==> config.mk <==
export PLATFORM = asap7
export DESIGN_NAME = seq_detect_param
export DESIGN_NICKNAME = d
export VERILOG_FILES = /design/src/rtl/seq_det_pkg.sv /design/src/rtl/seq_window_cmp.sv /design/src/rtl/seq_detect_param.sv
export SDC_FILE = /design/constraint.sdc
export NUM_CORES = 1
export LEC_CHECK = 0
export CAP_MARGIN = 20
export CELL_PAD_IN_SITES_DETAIL_PLACEMENT = 0
export CELL_PAD_IN_SITES_GLOBAL_PLACEMENT = 2
export CORE_ASPECT_RATIO = 0.6
export CORE_MARGIN = 1
export CORE_UTILIZATION = 38
export CORNER = BC
export DETAILED_ROUTE_END_ITERATION = 8
export DONT_BUFFER_PORTS = 1
export PLACE_DENSITY_LB_ADDON = 0.1
export SLEW_MARGIN = 20
export SYNTH_ARGS = -nofsm -noshare
export SYNTH_HDL_FRONTEND = slang
export SYNTH_SLANG_ARGS = --single-unit
==> constraint.sdc <==
# times in ps, capacitances in fF
create_clock -name clk -period 310 [get_ports clk]
set_input_delay 31 -clock clk [delete_from_list [all_inputs] [get_ports clk]]
set_output_delay 31 -clock clk [all_outputs]
set_load 5 [all_outputs]
==> src/rtl/seq_det_pkg.sv <==
// Shared constants and types for the parameterised sequence detector.
package seq_det_pkg;

    // Default geometry of the detector.
    localparam int unsigned SYM_W_DEF   = 8;
    localparam int unsigned MAX_LEN_DEF = 8;
    localparam int unsigned CNT_W_DEF   = 16;

    // Detection mode, sampled from the overlap input on each accepted symbol.
    typedef enum logic {
        NONOVERLAP = 1'b0,
        OVERLAP    = 1'b1
    } mode_e;

endpackage : seq_det_pkg

==> src/rtl/seq_window_cmp.sv <==
// Combinational masked compare of the symbol window against the pattern.
// window_i[0] is the newest symbol; pattern_i[0] is the first pattern symbol,
// so window_i[k] lines up with pattern_i[len-1-k] for k < len.
module seq_window_cmp #(
    parameter int unsigned SYM_W   = 8,
    parameter int unsigned MAX_LEN = 8
) (
    input  logic [MAX_LEN-1:0][SYM_W-1:0]    window_i,
    input  logic [MAX_LEN-1:0][SYM_W-1:0]    pattern_i,
    input  logic [$clog2(MAX_LEN+1)-1:0]     len_i,
    output logic                             hit_o
);

    localparam int unsigned IW = $clog2(MAX_LEN);

    int unsigned len_u;

    assign len_u = 32'(len_i);

    // Hit when len is usable and every one of the newest len symbols matches.
    always_comb begin
        hit_o = (len_u != 0) && (len_u <= MAX_LEN);
        for (int unsigned k = 0; k < MAX_LEN; k++) begin
            if (k < len_u) begin
                if (window_i[IW'(k)] != pattern_i[IW'(len_u - 1 - k)]) begin
                    hit_o = 1'b0;
                end
            end
        end
    end

endmodule : seq_window_cmp

==> src/rtl/seq_detect_param.sv <==
// Programmable symbol-sequence detector with overlap/non-overlap modes,
// registered match pulse and a saturating match counter.
module seq_detect_param
    import seq_det_pkg::*;
#(
    parameter int unsigned SYM_W   = SYM_W_DEF,
    parameter int unsigned MAX_LEN = MAX_LEN_DEF,
    parameter int unsigned CNT_W   = CNT_W_DEF
) (
    input  logic                          clk,
    input  logic                          rst,
    input  logic                          valid,
    input  logic [SYM_W-1:0]              data_in,
    input  logic                          overlap,
    input  logic                          cfg_we,
    input  logic [$clog2(MAX_LEN)-1:0]    cfg_idx,
    input  logic [SYM_W-1:0]              cfg_sym,
    input  logic [$clog2(MAX_LEN+1)-1:0]  cfg_len,
    output logic                          seq_dec,
    output logic [CNT_W-1:0]              match_cnt
);

    localparam int unsigned LW = $clog2(MAX_LEN+1);

    // History (index 0 = newest) and pattern (index 0 = first symbol).
    logic [MAX_LEN-1:0][SYM_W-1:0] hist_q, hist_d;
    logic [MAX_LEN-1:0][SYM_W-1:0] pat_q, pat_d;
    logic [MAX_LEN-1:0][SYM_W-1:0] hist_shift;
    logic [LW-1:0]                 len_q, len_d;
    logic [LW-1:0]                 fill_q, fill_d;
    logic [LW-1:0]                 fill_inc;
    logic                          dec_q, dec_d;
    logic [CNT_W-1:0]              cnt_q, cnt_d;
    logic                          accept;
    logic                          hit;
    logic                          match;
    mode_e                         mode;

    // A symbol is taken only when no configuration write is in progress.
    assign accept     = valid & ~cfg_we;
    assign mode       = mode_e'(overlap);
    assign hist_shift = {hist_q[MAX_LEN-2:0], data_in};
    assign fill_inc   = (fill_q == LW'(MAX_LEN)) ? fill_q : fill_q + LW'(1);

    // The compare looks at the window as it will be once this symbol is in.
    seq_window_cmp #(
        .SYM_W   (SYM_W),
        .MAX_LEN (MAX_LEN)
    ) u_cmp (
        .window_i  (hist_shift),
        .pattern_i (pat_q),
        .len_i     (len_q),
        .hit_o     (hit)
    );

    assign match = accept & hit & (fill_inc >= len_q);

    // Next-state: configuration writes, symbol acceptance and match handling.
    always_comb begin
        hist_d = hist_q;
        pat_d  = pat_q;
        len_d  = len_q;
        fill_d = fill_q;
        cnt_d  = cnt_q;
        dec_d  = 1'b0;
        if (cfg_we) begin
            if (32'(cfg_idx) < MAX_LEN) begin
                pat_d[cfg_idx] = cfg_sym;
            end
            len_d  = cfg_len;
            fill_d = '0;
        end else if (valid) begin
            hist_d = hist_shift;
            fill_d = fill_inc;
            if (match) begin
                dec_d = 1'b1;
                if (cnt_q != '1) begin
                    cnt_d = cnt_q + CNT_W'(1);
                end
                // Non-overlapping: the matched symbols may not be reused.
                if (mode == NONOVERLAP) begin
                    fill_d = '0;
                end
            end
        end
    end

    // State registers with synchronous reset taking priority over all inputs.
    always_ff @(posedge clk) begin
        if (rst) begin
            hist_q <= '0;
            pat_q  <= '0;
            len_q  <= '0;
            fill_q <= '0;
            dec_q  <= 1'b0;
            cnt_q  <= '0;
        end else begin
            hist_q <= hist_d;
            pat_q  <= pat_d;
            len_q  <= len_d;
            fill_q <= fill_d;
            dec_q  <= dec_d;
            cnt_q  <= cnt_d;
        end
    end

    assign seq_dec   = dec_q;
    assign match_cnt = cnt_q;

endmodule : seq_detect_param
Word level (Yosys, flattened, before mapping)
Cells that the tools add are included.

word-level totals
  logic and storage cells = 110
  register bits = 145
  bits of input ports = 28

cells by class
  $lt $le $gt $ge = 20
  bitwise operators = 5
  add/subtract/negate cells = 10
  equality and inequality tests = 10
  reduce and logical (&&, ||, !) cells = 7
  mux-type cells = 39

operators by type and width
  operator                                                                              number
  8-bit binary-select mux with 3-bit select                                             8
  8-bit 2-to-1 mux                                                                      9
  64-bit bitwise mux                                                                    1
  8-bit inequality test                                                                 8
  3-bit by 4-bit less-than comparator with 1-bit output (second input constant)         9
  32-bit nonzero test                                                                   1
  8-bit demux with 3-bit select                                                         1
  1-bit 2-to-1 mux                                                                      17
  16-bit by 1-bit adder with 16-bit output (second input constant)                      1
  3-bit by 4-bit less-than comparator with 1-bit output (first input constant)          4
  16-bit inequality test (second input constant)                                        1
  4-bit 2-to-1 mux                                                                      3
  3-bit subtractor (second input constant)                                              4
  1-bit by 4-bit less-than comparator with 1-bit output (first input constant)          2
  2-bit by 4-bit less-than comparator with 1-bit output (first input constant)          2
  3-bit by 1-bit subtractor with 3-bit output (second input constant)                   2
  3-bit by 2-bit subtractor with 3-bit output (second input constant)                   2
  4-bit by 1-bit adder with 4-bit output (second input constant)                        1
  4-bit == test (second input constant)                                                 1
  4-bit greater-or-equal comparator                                                     1
  4-bit less-or-equal comparator (second input constant)                                1
  4-bit AND reduction                                                                   1
  1-bit AND                                                                             3
  3-bit by 1-bit greater-or-equal comparator with 1-bit output (second input constant)  1
  5 further kinds                                                                       7

Depth between registers and ports, before layout
  depth after elaboration = 23
  gate-level depth with buffers = 15
  depth with buffers taken out = 10

Modules after synthesis
Synthesis repeated with hierarchy kept, for this count alone.

unflattened totals
  cell total of the unflattened synthesis = 1275
  area total of the unflattened synthesis = 151.063 um2

modules (own cells, without submodules)
  module            area an instance (um2)  cells each  instances
  seq_detect_param  89.128                  702         1
  seq_window_cmp    61.936                  573         1

Worst setup path after synthesis
OpenSTA, ideal clock, no wires.

  path type = reg-to-reg
  from = register len_q[0]
  to = register cnt_q[10] (netlist: match_cnt[10])
  clock period less this slack = 357.4 ps
  stages on the path, launching flop included = 14
  setup slack = -47.4 ps
  arrival time = 342.3 ps
  setup time = 15.1 ps
  path through = DFFHQNx1 > INVx1 > BUFx2 > BUFx3 > BUFx3 > AOI21x1 > AO221x1 > OR5x1 > OR5x1 > AOI211x1 > AND3x1 > BUFx6f > AND5x1 > OA21x2

on the way
  cells in the longest elaborated chain, start to end = 23
  elaborated cells on any way between the ends = 63
  classes of those cells = 8 x add/sub; 10 x order compare; 8 x eq/ne; 32 x mux; 2 x bitwise; 3 x reduce/logical

ends and longest elaborated chain
  what                                                                                  RTL line                 text
  start, declared                                                                       seq_detect_param.sv:29   logic [LW-1:0] len_q, len_d;
  start signal, assigned                                                                seq_detect_param.sv:100  len_q <= len_d;
  branches (longest 21 deep; another with 3-bit by 1-bit subtractor with 3-bit output)  n/a
  1-bit AND *                                                                           seq_detect_param.sv:56   assign match = accept & hit & (fill_inc >= len_q);
  4-bit AND reduction (no source line) *                                                n/a
  end signal, assigned                                                                  seq_detect_param.sv:103  cnt_q <= cnt_d;
  end, declared                                                                         seq_detect_param.sv:33   logic [CNT_W-1:0] cnt_q, cnt_d;

Every way passes the cells marked *. The select of a mux whose other input is x is not followed.
A chain may end at the register's enable or synchronous reset.

Final worst setup path
  from = register len_q[1]
  to = register cnt_q[9] (netlist: match_cnt[9])

The elaborated chain is that of the path after synthesis.

==> flow_summary.yaml <==
global_route:
  grt_max_degree: 53
  grt_usage_pct: 12.6
  grt_first_pass_wirelength_um: 7620
  grt_overflow: 0
  grt_pass1_vias: 11900
min_path:
  hold_depth: 2
  min_path_type: "input pin to register"
drt:
  route.m4.wl_um: 666
  wl_m2_um: 2540
  wirelength_um: 5530
  drt-wirelength-per-cell_um: 3.28
  num_vias: 14500
  drt_iter0_markers: 349
  via_per_inst: 8.63
  m3_length_um: 2250
  ant_nets: 0
  dr.pass1.iters: 4
  drc: 0
timing:
  finalHoldViolCount: 0
  worstMarginPinSlew_ps: 173
  final-setup-viol-count: 21
  fmax_ghz: 2.65
  tns_ps: -1253
  layout_min_cycle_time_ps: 378
  rsz0062_at_grt: "yes"
  fin_skew_ps: 9.07
  slew_viol_final: 0
  finalHoldWorstSlack_ps: 1.34
  slew_headroom_pct: 46.0
  period_share_pct: 122
  worst_slack_ps: -67.9
yosys:
  yosys_warnings: 1
  synth.largest_area_cell: "DFFHQNx1"
  syn_avg_cell_area_um2: 0.119
  ys_seq_area_share_pct: 26.5
  ys_ff_latch: 145
  synth_xor_area_share_pct: 3.51
  synth_flop_cell: "DFFHQNx1"
  synth-compound-area-share_pct: 38.0
  synthSimpleGateAreaFrac_pct: 22.6
  synth.top_cell.area_share_pct: 26.5
  synth.distinct_cells: 39
  synth_comb_area_leader: "compound AO/OA/AOI/OAI gates"
  synth.area.top_cells: "DFFHQNx1 (26%), OA211x2 (17%), NAND2x1 (8.8%)"
  synthTopCellsByCount: "OA211x2 (234), NAND2x1 (161), INVx1 (150)"
  postSynth.asyncResetShare_pct: 0
  syn-num-nets: 1365
  syn_area_um2: 160
  synth_most_common_cell: "OA211x2"
  synth_adder_area_share_pct: 0
  syn_inst: 1337
job:
  cap_violations: 0
cells_and_area:
  drive_gt1_share_pct: 46.0
  nets: 1555
  area_growth_pct: 22.0
  antenna_cells: 0
setup_path:
  critical_path.startpoint_type: "register"
  critical_path_required_ps: 360
  critPathMaxFanout: 6
  crit_arrival_ps: 427
  crit_path_end_kind: "register"
  crit_chain: "BUFx12f -> BUFx12f -> BUFx24 -> NAND2x2 -> BUFx3 -> OA211x2 -> OR3x1 -> AND5x1 -> OAI22x1 -> AO211x2 -> NOR3x1 -> BUFx3 -> AOI22x1 -> BUFx3 -> OA31x2 -> OA21x2"
  critical_path_class: "register to register"
  reg2regPathDepth: 16
  slowest_stage: "DFFHQNx3"
  cpMostUsedCell: "BUFx3"
  max_stage_delay_ps: 54
run_status:
  violations: "setup timing"
  status: "finished with violations"
floorplan:
  dieHeight_um: 17.9
  floorplan.initialDensity_pct: 38.6
  ios: 45
  die_area_um2: 509
  num_rows: 58
  die_w_um: 28.5
  core_area_um2: 414
clock_tree:
  htreeDepth: 4
  cts_buffer_depth: 2
  clock_latency_ps: 65
  cts_made_buffers: 17
  cts_root_buf: "BUFx8"
  cts.reportedPaths.clkPinSlew_ps: 12
  cts_tree: "done"
  clock_sinks: 145
power_and_ir_drop:
  cellPowerDensity_nw_per_um2: 13500
  peakVddDrop_mv: 6.59
  p_total_mw: 2.63
  p_leak_nw: 143
place:
  gp_congestion: 0.633
  hpwl_um: 4220
  io_buffers: 0
==> report_power, final <==
group,switching (mW),internal [mW]
Sequential,0.0447,0.746
Clock,0.401,0.641
Combinational,0.382,0.417
Total,0.827,1.80
==> path summary, 6_finish.rpt <==
path / start / endpoint / slack [ps]
max reg2reg: len_q[1]$_SDFFE_PP0P_ / match_cnt[9]$_SDFFE_PP0P_ / -68
min: cfg_sym[3] / pat_q[19]$_SDFFE_PP0P_ / 1
min reg2reg: fill_q[3]$_SDFFE_PP0P_ / fill_q[3]$_SDFFE_PP0P_ / 53
max: len_q[1]$_SDFFE_PP0P_ / match_cnt[9]$_SDFFE_PP0P_ / -68
==> placed cells by master (no fill, tap or decap), drive strengths merged <==
cell type  count
XNOR2         30
OA31           8
NOR3           6
AO31           5
NAND3          1
OR3          104
AND5          27
AO222          1
OAI21         66
CKINVDC        3
AO221          3
AO32          21
DFFHQN       145
OR2            6
NOR2          17
INV          159
OAI22          3
AO211          6
OR4           16
BUF          297
AO22          10
AOI211        19
OA22           1
NAND2        161
AO21          69
AND3          11
AND4          14
OA222          1
OA21          47
AOI22          3
OR5            6
AND2          21
XOR2           5
OA211        234
AOI21         14
==> logic make-up after synthesis <==
group / Yosys count
AOI/OAI and AO/OA: 511
xor gates and xnor gates: 35
buffers and inverters: 256
DFF: 145
and+or+nand+nor: 390
==> layout make-up <==
class                           instances  area (um^2)
Inverter                              151         6.69
Timing Repair Buffer                  276         28.5
Clock buffer                           21         6.53
Sequential cell                       145         42.3
Multi-Input combinational cell        936          105
Fill cell                            2178          219
Tap cell                              146         4.26
Clock inverter                         11         1.91
==> sequential cells by signal, indices dropped and copies added (netlist names) <==
name,count
hist_q,56
match_cnt,16
pat_q,64
fill_q,4
len_q,4
seq_dec,1
==> worst max-delay path: cells and delay by family, from the launching register on <==
family / cells / cell delay, ps
AO/OA/AOI/OAI: 6 / 125
AND/OR/NAND/NOR: 4 / 65
buffers and inverters: 6 / 106
flip-flops: 1 / 54
==> per-layer routing <==
metal | vias to the layer above | part of all wire [%] | global-route usage (%)
M1 | 5281 | - | -
M2 | 8162 | 46 | 34.5
M3 | 1020 | 41 | 20.7
M4 | 79 | 12 | 5.20
M5 | 4 | 1.3 | 1.49
M6 | 0 | 0 | 0.219
M7 | - | 0 | 0
==> stage by stage <==
step                util (%)  cell area, um^2  worst slack [ps]  cells
floorplan                  -              161             -38.6   1337
global placement        42.6              176             -65.2   1582
detailed placement      42.6              176             -62.9   1582
CTS                     45.8              189             -56.2   1668
global route            47.1              195             -68.6   1686
finish                  47.1              195             -67.9   1686
==> repair_timing <==
action / CTS / global route
pin swaps: 3 / 37
endpoints found under the setup margin: 21 / 21
setup buffers: 4 / 10
hold endpoints to repair: 95 / 0
hold buffers: 50 / 0
gates cloned: 0 / 8
gates resized for setup: 12 / 47
Power figures use the tool's default switching activity.
